## src/rtl/rupt_sequencer.sv

```systemverilog
// Interrupt arbiter and entry sequencer: latches requests, waits for a legal
// instruction boundary, then flushes decode, saves ZRUPT and redirects fetch.
module rupt_sequencer #(
  parameter int          N_RUPT   = 10,
  parameter logic [11:0] VEC_BASE = 12'o4000
) (
  input  logic              clock,
  input  logic              reset,
  input  logic [N_RUPT-1:0] rupt_req,
  input  logic              inhint,
  input  logic              relint,
  input  logic              resume,
  input  logic              extend_pend,
  input  logic              index_pend,
  input  logic              ovf_a,
  input  logic              stall,
  input  logic              valid_D,
  input  logic [11:0]       pc_D,
  output logic              flush,
  output logic              stall_F,
  output logic              save_en,
  output logic [11:0]       save_pc,
  output logic              vec_valid,
  output logic [11:0]       vec_pc,
  output logic              in_rupt,
  output logic [N_RUPT-1:0] pending,
  output logic [3:0]        active_id
);

  typedef enum logic [1:0] {IDLE, FLUSH, VECTOR, SERVE} state_t;

  state_t            state, state_next;
  logic              inhibit;
  logic              eligible;
  logic              take;
  logic [3:0]        grant_id;
  logic [N_RUPT-1:0] grant_clr;

  // Lowest pending index wins; scanning downward leaves the lowest one last.
  always_comb begin
    grant_id  = '0;
    grant_clr = '0;
    for (int i = N_RUPT - 1; i >= 0; i--) begin
      if (pending[i]) begin
        grant_id  = 4'(i);
        grant_clr = '0;
        grant_clr[i] = 1'b1;
      end
    end
  end

  assign eligible = (|pending) & ~inhibit & ~in_rupt & ~extend_pend & ~index_pend
                    & ~ovf_a & ~stall & valid_D;

  always_comb begin
    state_next = state;
    take       = 1'b0;
    flush      = 1'b0;
    stall_F    = 1'b0;
    save_en    = 1'b0;
    vec_valid  = 1'b0;
    vec_pc     = '0;
    in_rupt    = 1'b0;
    case (state)
      IDLE: begin
        if (eligible) begin
          take       = 1'b1;
          state_next = FLUSH;
        end
      end
      FLUSH: begin
        flush      = 1'b1;
        stall_F    = 1'b1;
        save_en    = 1'b1;
        in_rupt    = 1'b1;
        state_next = VECTOR;
      end
      VECTOR: begin
        vec_valid  = 1'b1;
        vec_pc     = VEC_BASE + {6'd0, active_id, 2'b00} + 12'd4;
        in_rupt    = 1'b1;
        state_next = SERVE;
      end
      SERVE: begin
        in_rupt = 1'b1;
        if (resume) state_next = IDLE;
      end
      default: state_next = IDLE;
    endcase
  end

  // A request arriving in the same cycle its bit is granted stays pending.
  // Decode is flushed outside IDLE, so INHINT/RELINT only count in IDLE.
  always_ff @(posedge clock) begin
    if (reset) begin
      state     <= IDLE;
      pending   <= '0;
      inhibit   <= 1'b1;
      active_id <= '0;
      save_pc   <= '0;
    end else begin
      state   <= state_next;
      pending <= (pending & ~(take ? grant_clr : '0)) | rupt_req;
      if (state == IDLE) begin
        if (inhint)      inhibit <= 1'b1;
        else if (relint) inhibit <= 1'b0;
      end
      if (take) begin
        active_id <= grant_id;
        save_pc   <= pc_D;
      end
    end
  end

endmodule

```

## config.mk

```make
export PLATFORM = asap7
export DESIGN_NAME = rupt_sequencer
export DESIGN_NICKNAME = d
export VERILOG_FILES = /design/src/rtl/rupt_sequencer.sv
export SDC_FILE = /design/constraint.sdc
export NUM_CORES = 1
export LEC_CHECK = 0
export BUFFER_PORTS_ARGS = -buffer_cell BUFx4_ASAP7_75t_R
export CAP_MARGIN = 20
export CORE_ASPECT_RATIO = 0.5
export CORE_UTILIZATION = 48
export CORNER = TC
export DETAILED_ROUTE_END_ITERATION = 16
export PLACE_DENSITY = 0.81
export SLEW_MARGIN = 20
export SYNTH_ARGS = -nofsm -noshare
export SYNTH_HDL_FRONTEND = slang
export SYNTH_SLANG_ARGS = --single-unit
export TNS_END_PERCENT = 100
```

## constraint.sdc

```tcl
# times in ps, capacitances in fF
create_clock -name clock -period 295 [get_ports clock]
set_input_delay 59 -clock clock [delete_from_list [all_inputs] [get_ports clock]]
set_output_delay 59 -clock clock [all_outputs]
set_load 2 [all_outputs]
```

==> results of run 1 <==
==> timing repair <==
item                                    in CTS  in global routing
endpoints found under the setup margin       3                  3
resized for setup                            0                  3
setup buffers                                2                  3
endpoints found under the hold margin        0                  0
pin swaps                                    0                  2
==> area by class of cell <==
type / count / area share (%)
clock buffer: 8 / 2.63
multi-input combinational: 94 / 32.0
tap: 34 / 3.25
tie: 6 / 0.861
timing repair buffer: 86 / 27.9
inverter: 38 / 5.55
sequential: 29 / 27.8
==> worst max path at each step <==
stage	slack (ps)	endpoint	cells after the start	start
2_1_floorplan	8	active_id[0]	7	state[1]
3_3_place_gp	27	save_pc[4]	6	valid_D
3_5_place_dp	23	save_pc[11]	6	valid_D
4_1_cts	2	vec_pc[4]	5	state[1]
5_1_grt	0.6	vec_pc[5]	4	active_id[1]
6_report	10	vec_pc[5]	4	active_id[2]
==> worst max-delay path, stage by stage, from the launching register on <==
cell	delay [ps]
DFFHQNx1	62
OR3x1	40
XNOR2x2	31
AND2x2	19
BUFx4	24
==> metal layers <==
metal / vias up / track usage [%] / share of wire (%)
M1: 730 / - / -
M2: 888 / 15.2 / 37
M3: 101 / 15.7 / 46
M4: 52 / 3.64 / 8.1
M5: 0 / 4.13 / 8.1
M6: 0 / 0 / 0
M7: - / 0 / 0
==> metrics by stage <==
step           hold slack [ps]  instances
3_5_place_dp              68.5        282
3_3_place_gp              68.4        282
4_1_cts                   27.5        292
2_1_floorplan             64.1        184
5_1_grt                   26.4        295
6_report                  27.9        295
==> cell usage in the layout, fill, tap and decap left out, types with 5 or more instances in the layout <==
cell type and count:
OR2x2 12, OA21x2 10, AO21x1 8, OA211x2 14, BUFx3 18, TIELOx1 6, AND3x1 7, DFFHQNx1 29
AND2x2 8, INVx1 36, BUFx4 68, BUFx2 5, OR3x1 7, OR4x1 5
==> state kept, by name, summed over array words and instances, names as in the netlist <==
signal and flops:
save_pc 12, inhibit 1, state 2, pending 10
active_id 4
==> logic make-up after synthesis <==
| kind of cell | Yosys count |
|---|---|
| AOI/OAI and AO/OA | 40 |
| other | 1 |
| and+or+nand+nor | 52 |
| DFF | 29 |
| xor gates and xnor gates | 2 |
| buffers and inverters | 55 |
==> power by group <==
group,internal (W),total [W],switching (W),leakage (nW)
clock,0.0000436,0.0000841,0.0000405,0.921
combinational,0.0000276,0.0000471,0.0000194,25.9
sequential,0.000119,0.000120,0.00000189,6.45
total,0.000190,0.000252,0.0000618,33.3
==> flow_metrics.env, run 1 <==
export IMPL_status="complete, no violations"
export IMPL_initial_core_util_pct=49.6
export IMPL_grt_max_degree=19
export IMPL_setup_tns_ps=0
export IMPL_synth_xor_area_share_pct=1.51
export IMPL_grt_pass1_wl_um=759
export IMPL_worstHoldStart="reset"
export IMPL_synth_ff_type="DFFHQNx1"
export IMPL_dpl_cell_area_um2=29.1
export IMPL_hold_end="pending[6]"
export IMPL_synth_seq_cells=29
export IMPL_synth_cell_types=26
export IMPL_first_global_vias=1789
export IMPL_synth_area_leader_cell="DFFHQNx1"
export IMPL_die_area_um2=76.5
export IMPL_syn_area_um2=21.3
export IMPL_ant_nets=0
export IMPL_cts_tree="built"
export IMPL_maxSlewHeadroom_pct=68.3
export IMPL_required_ps=236
export IMPL_firstDrtPassIters=3
export IMPL_reg2reg_to="save_pc[4]"
export IMPL_ys_seq_area_share_pct=39.8
export IMPL_grt_overflow=0
export IMPL_die_h_um=6.71
export IMPL_clkLatencyLatePin_ps=50
export IMPL_finalMaxSlewViolations=0
export IMPL_drv_cap=0
export IMPL_yosysMostFrequentCell="INVx1"
export IMPL_route_m4_wl_um=37
export IMPL_hold_buffers=0
export IMPL_worst_pin_slew_ps=101
export IMPL_viasPerCell=6.00
export IMPL_place_worst_setup_slack_ps=22.8
export IMPL_ff_latch_area_um2=8.46
export IMPL_vias=1771
export IMPL_drt_wirelength_per_cell_um=1.54
export IMPL_p_per_area_nw_per_um2=8260
export IMPL_yosys_top_cells_area="DFFHQNx1, INVx1, OA211x2"
export IMPL_rsz0062_at_grt="false"
export IMPL_clkSlewWorstSetupHoldPaths_ps=29
export IMPL_end_kind="primary output"
export IMPL_clockBufferDepth=2
export IMPL_netlist_area_leader_share_pct=39.8
export IMPL_io_pins=75
export IMPL_finalWirelength_um=455
export IMPL_p_total_w=0.000252
export IMPL_final_nets=292
export IMPL_port_buffers=68
export IMPL_syn_area_per_cell_um2=0.119
export IMPL_synth_comb_area_leader="simple AND/OR/NAND/NOR gates"
export IMPL_layout_drive_gt1_share_pct=55.9
export IMPL_grt_usage_pct=7.85
export IMPL_synthTopCellsByCount="INVx1, DFFHQNx1, BUFx2, OA211x2, OR2x2"
export IMPL_critical_path_max_fanout=3
export IMPL_dp_hpwl_um=380
export IMPL_fin_ws_ps=9.59
export IMPL_fin_crit_sh_pct=96.8
export IMPL_num_antenna_cells=0
export IMPL_yosys_warnings=1
export IMPL_multi_input_area_um2=9.75
export IMPL_worstReg2RegStart="state[1]"
export IMPL_hold_path_class="in -> reg"
export IMPL_post_route_min_period_ps=285
export IMPL_hold_viol=0
export IMPL_worstHoldPathCells=2
export IMPL_p_leak_nw=33.3
export IMPL_synth_fa_ha_area_share_pct=0
export IMPL_postSynthCellCount=179
export IMPL_critPathKind="reg -> out"
export IMPL_critPathLaunchType="register"
export IMPL_rr_worst_depth=6
export IMPL_cts_buffers=5
export IMPL_skew_ps=4.06
export IMPL_drtIter0Drc=42
export IMPL_die_w_um=11.4
export IMPL_design_area_um2=30.5
export IMPL_yosys_area_share_simple_pct=23.0
export IMPL_syn2layout_area_growth_pct=43.3
export IMPL_clock_sinks=29
export IMPL_cts_max_level=2
export IMPL_final_core_utilization_pct=71.1
export IMPL_peakVddDrop_uv=3060
export IMPL_reg2reg_slack_ps=26
export IMPL_max_clock_freq_ghz=3.50
export IMPL_rows=17
export IMPL_fillers=230
export IMPL_synth_compound_area_share_pct=21.1
export IMPL_cts_root_buf="BUFx2"
export IMPL_cp_arrival_ps=226
export IMPL_route_detailed_drc=0
export IMPL_final_setup_viol_count=0
export IMPL_async_flop_share_pct=0
export IMPL_core_area_um2=42.9
export IMPL_wl_m2_um=170
export IMPL_dr_wl_m3_um=209
export IMPL_gp_congestion=0.535
No activity file was read; power rests on OpenSTA's default activity.
==> inputs of run 2 (changes only) <==
--- a/config.mk
+++ b/config.mk
@@ -10,6 +10,7 @@
 export CORE_ASPECT_RATIO = 0.5
 export CORE_UTILIZATION = 48
 export CORNER = TC
+export CTS_BUF_LIST = BUFx8_ASAP7_75t_R BUFx16f_ASAP7_75t_R
 export DETAILED_ROUTE_END_ITERATION = 16
 export PLACE_DENSITY = 0.81
 export SLEW_MARGIN = 20
==> run 2 against run 1 <==
Via count is 1.3% lower. Non-clock buffer count is 4 lower. Sequential share of layout area hardly changed. Die area stayed put. Clock power is 46% higher. Highest routed layer unchanged.
==> flow_metrics.env, run 2 (synthesized netlist as in run 1, its figures left out) <==
export IMPL_gp_congestion=0.535
export IMPL_layout_common_cells="BUFx4, INVx1, DFFHQNx1, OA211x2, BUFx3"
export IMPL_cts_resized=0
export IMPL_end_kind="primary output"
export IMPL_critical_path_max_fanout=5
export IMPL_ant_nets=0
export IMPL_layout_drive_gt1_share_pct=54.5
export IMPL_peakVddDrop_uv=3780
export IMPL_core_area_um2=42.9
export IMPL_die_w_um=11.4
export IMPL_clock_sinks=29
export IMPL_grt_usage_pct=7.81
export IMPL_hold_end="pending[6]"
export IMPL_final_nets=288
export IMPL_grt_pass1_wl_um=764
export IMPL_p_leak_nw=33.0
export IMPL_post_route_min_period_ps=286
export IMPL_dpl_cell_area_um2=29.1
export IMPL_dp_cells=282
export IMPL_cp_arrival_ps=227
export IMPL_port_buffers=68
export IMPL_largest_register_ffs=12
export IMPL_clkLatencyLatePin_ps=46
export IMPL_fin_crit_sh_pct=97.0
export IMPL_critPathKind="reg -> out"
export IMPL_firstDrtPassIters=3
export IMPL_hold_buffers=0
export IMPL_cts_buffers=5
export IMPL_worst_pin_slew_ps=102
export IMPL_worstHoldPathCells=2
export IMPL_skew_ps=1.90
export IMPL_fin_cells=291
export IMPL_critPathLaunchType="register"
export IMPL_drv_cap=0
export IMPL_cts_tree="built"
export IMPL_p_total_w=0.000292
export IMPL_route_detailed_drc=0
export IMPL_regMostFlops="save_pc"
export IMPL_fillers=230
export IMPL_rows=17
export IMPL_max_clock_freq_ghz=3.49
export IMPL_num_antenna_cells=0
export IMPL_finalWirelength_um=457
export IMPL_drtIter0Drc=19
export IMPL_design_area_um2=30.5
export IMPL_clockBufferDepth=2
export IMPL_p_per_area_nw_per_um2=9560
export IMPL_rr_worst_depth=6
export IMPL_fin_ws_ps=8.75
export IMPL_viasPerCell=6.01
export IMPL_crit_path_cell_trace="OR3x1 > XNOR2x2 > AND2x2 > BUFx4"
export IMPL_place_worst_setup_slack_ps=22.8
export IMPL_status="complete, no violations"
export IMPL_reg2reg_to="save_pc[8]"
export IMPL_die_area_um2=76.5
export IMPL_hold_viol=0
export IMPL_clkSlewWorstSetupHoldPaths_ps=13
export IMPL_syn2layout_area_growth_pct=43.6
export IMPL_cts_setup_buffers=1
export IMPL_top_regs="save_pc (12), pending (10), active_id (4)"
export IMPL_io_pins=75
export IMPL_crit_slowest_cell="DFFHQNx1"
export IMPL_critPathMaxStageDelay_ps=65
export IMPL_die_h_um=6.71
export IMPL_hold_path_class="in -> reg"
export IMPL_grt_max_degree=19
export IMPL_final_setup_viol_count=0
export IMPL_multi_input_area_um2=9.70
export IMPL_vias=1748
export IMPL_drt_wirelength_per_cell_um=1.57
export IMPL_setup_tns_ps=0
export IMPL_cts_root_buf="BUFx8"
export IMPL_required_ps=236
export IMPL_worstHoldStart="reset"
export IMPL_dp_hpwl_um=380
export IMPL_worstReg2RegStart="state[1]"
export IMPL_cts_max_level=2
export IMPL_final_common_cell="BUFx4"
export IMPL_initial_core_util_pct=49.6
export IMPL_first_global_vias=1794
export IMPL_finalMaxSlewViolations=0
export IMPL_reg2reg_slack_ps=26
export IMPL_rsz0062_at_grt="false"
export IMPL_grt_overflow=0
export IMPL_maxSlewHeadroom_pct=68.1
export IMPL_ff_latch_area_um2=8.46
[run 2: report_power, final]
part	switching, W	internal [W]
Clock	0.0000420	0.0000808
Combinational	0.0000194	0.0000274
Sequential	0.00000191	0.000120
Total	0.0000633	0.000228
[run 2: layout make-up]
class / count / area share [%]
flip-flops and latches: 29 / 27.7
well taps: 34 / 3.25
clock buffers: 7 / 4.01
repair buffers: 82 / 26.8
tie cells: 6 / 0.860
multi-input cells: 94 / 31.8
inverters: 38 / 5.45
clock inverters: 1 / 0.191
[run 2: worst max path at each step]
stage,startpoint,endpoint,slack [ps],depth (start not counted)
after floorplan,state[1],active_id[0],8,7
after global placement,valid_D,save_pc[4],27,6
after detailed placement,valid_D,save_pc[11],23,6
after CTS,active_id[0],vec_pc[6],8,4
after global routing,state[1],vec_pc[4],2,5
final,active_id[0],vec_pc[5],9,4
[run 2: worst max-delay path, delay by kind of cell, from the launching register on]
kind | cells | cell delay (ps)
XOR/XNOR | 1 | 31
buffers and inverters | 1 | 24
flip-flops | 1 | 65
AND/OR/NAND/NOR | 2 | 61
[run 2: stage by stage]
stage | util (%) | hold WS [ps]
2_1_floorplan | - | 64.1
3_3_place_gp | 68.0 | 68.4
3_5_place_dp | 68.0 | 68.5
4_1_cts | 71.2 | 36.7
5_1_grt | 71.2 | 38.2
6_report | 71.2 | 36.4
[run 2: per-layer routing]
| metal | wire length [µm] | vias up | GRT usage [%] |
|---|---|---|---|
| M1 | - | 722 | - |
| M5 | 35 | 0 | 3.60 |
| M4 | 35 | 52 | 3.49 |
| M2 | 172 | 876 | 15.3 |
| M6 | 0 | 0 | 0 |
| M7 | 0 | - | 0 |
| M3 | 213 | 98 | 16.0 |
==> inputs of run 3 (changes only) <==
==> constraint.sdc (replaced) <==
# times in ps, capacitances in fF
create_clock -name clock -period 270 [get_ports clock]
set_input_delay 54 -clock clock [delete_from_list [all_inputs] [get_ports clock]]
set_output_delay 54 -clock clock [all_outputs]
set_load 2 [all_outputs]
==> run 3 against run 2 <==
Design area increased by 1.4%. Via count grew 3.0%. Worst setup slack worse by 3.1 ps. First-iteration DRC count up 74%. Flip-flop and latch count did not move. Total power rose by 4.2%. Global-route usage shrank 0.16 points. Combinational power is 10% higher. Largest cell class unchanged.
==> flow_metrics.env, run 3 (synthesized netlist as in run 1, its figures left out) <==
export IMPL_layout_common_cells="BUFx4, INVx1, DFFHQNx1, BUFx3, OA211x2"
export IMPL_grt_overflow=0
export IMPL_clkSlewWorstSetupHoldPaths_ps=13
export IMPL_hold_path_class="in -> reg"
export IMPL_num_antenna_cells=0
export IMPL_crit_slowest_cell="DFFHQNx1"
export IMPL_fin_crit_sh_pct=97.9
export IMPL_cts_buffers=5
export IMPL_grt_usage_pct=7.65
export IMPL_worst_pin_slew_ps=59.4
export IMPL_syn2layout_area_growth_pct=45.5
export IMPL_p_per_area_nw_per_um2=9830
export IMPL_final_nets=293
export IMPL_critPathKind="reg -> out"
export IMPL_drt_wirelength_per_cell_um=1.54
export IMPL_max_clock_freq_ghz=3.78
export IMPL_gp_congestion=0.529
export IMPL_critical_path_max_fanout=5
export IMPL_clockBufferDepth=2
export IMPL_finalWirelength_um=455
export IMPL_first_global_vias=1750
export IMPL_place_worst_setup_slack_ps=5.21
export IMPL_drv_cap=0
export IMPL_initial_core_util_pct=49.6
export IMPL_ant_nets=0
export IMPL_cts_tree="built"
export IMPL_crit_path_cell_trace="BUFx3 > INVx3 > AND2x4 > AND3x1 > BUFx4"
export IMPL_hold_viol=0
export IMPL_layout_drive_gt1_share_pct=55.2
export IMPL_finalMaxSlewViolations=0
export IMPL_status="complete, no violations"
export IMPL_wl_m2_um=164
export IMPL_critPathLaunchType="register"
export IMPL_rsz0062_at_grt="false"
export IMPL_p_total_w=0.000304
export IMPL_largest_register_ffs=12
export IMPL_dp_hpwl_um=384
export IMPL_skew_ps=1.44
export IMPL_cts_max_level=2
export IMPL_die_h_um=6.71
export IMPL_peakVddDrop_uv=4510
export IMPL_port_buffers=68
export IMPL_hold_ws_ps=32.3
export IMPL_core_area_um2=42.9
export IMPL_route_detailed_drc=0
export IMPL_regMostFlops="save_pc"
export IMPL_setup_tns_ps=0
export IMPL_firstDrtPassIters=2
export IMPL_io_pins=75
export IMPL_fin_ws_ps=5.69
export IMPL_drtIter0Drc=33
export IMPL_rows=17
export IMPL_grt_pass1_wl_um=746
export IMPL_clkLatencyLatePin_ps=46
export IMPL_top_regs="save_pc (12), pending (10), active_id (4)"
export IMPL_final_common_cell="BUFx4"
export IMPL_clock_sinks=29
export IMPL_p_leak_nw=34.3
export IMPL_grt_max_degree=19
export IMPL_end_kind="primary output"
export IMPL_crit_buf_inv=3
export IMPL_hold_buffers=0
export IMPL_route_m4_wl_um=44
export IMPL_critPathMaxStageDelay_ps=53
export IMPL_cts_root_buf="BUFx8"
export IMPL_die_area_um2=76.5
export IMPL_dr_wl_m3_um=211
export IMPL_cpLargestDelayFamily="buffers and inverters"
export IMPL_die_w_um=11.4
export IMPL_post_route_min_period_ps=264
export IMPL_viasPerCell=6.11
export IMPL_required_ps=216
export IMPL_vias=1801
export IMPL_cp_arrival_ps=210
export IMPL_final_setup_viol_count=0
export IMPL_maxSlewHeadroom_pct=81.4
## run 3: changes by cell type in the layout (fill, tap and decap cells not counted)
cell	previous run	this run
BUFx3	14	18
INVx3	0	1
INVx2	1	0
AND2x4	0	1
BUFx4	68	66
BUFx6f	0	1
BUFx8	7	6
AND2x2	9	8
BUFx4f	0	2
## run 3: power breakdown
| part | internal [W] | switching [W] |
|---|---|---|
| clock | 0.0000757 | 0.0000432 |
| combinational | 0.0000302 | 0.0000212 |
| sequential | 0.000131 | 0.00000218 |
| total | 0.000237 | 0.0000666 |
## run 3: per-stage QoR
| stage | utilization, % | std cells | cell area, µm² |
|---|---|---|---|
| floorplan | - | 184 | 21.5 |
| global placement | 68.5 | 284 | 29.4 |
| global route | 72.2 | 295 | 30.9 |
| finish | 72.2 | 295 | 30.9 |
| detailed placement | 68.5 | 284 | 29.4 |
| CTS | 72.1 | 295 | 30.9 |
## run 3: routing by layer
metal	GRT usage, %	part of all wire (%)	vias up
M7	0	0	-
M6	0	0	0
M5	4.01	7.7	0
M4	3.39	9.7	51
M3	14.9	46	121
M2	15.4	36	898
M1	-	-	731
## run 3: layout make-up
type	instances	area (µm²)
fillers	228	11.9
multi-input cells	94	9.75
repair buffers	87	8.69
flip-flops and latches	29	8.46
inverters	38	1.69
clock buffers	6	1.05
well taps	34	0.991
tie cells	6	0.262
clock inverters	1	0.0437
## run 3: final timing paths
kind,startpoint,cells after the start,slack [ps],endpoint
setup reg to reg,pending[0],5,9,save_pc[6]
hold / removal,reset,2,32,pending[6]
hold reg to reg,save_pc[11],2,76,save_pc[11]
setup / recovery,state[1],5,6,vec_pc[4]
## run 3: what timing repair did
| item | 4_1_cts | 5_1_grt |
|---|---|---|
| pin swaps | 0 | 0 |
| resized for setup | 2 | 3 |
| setup buffers | 4 | 0 |
| endpoints found under the setup margin | 3 | 3 |
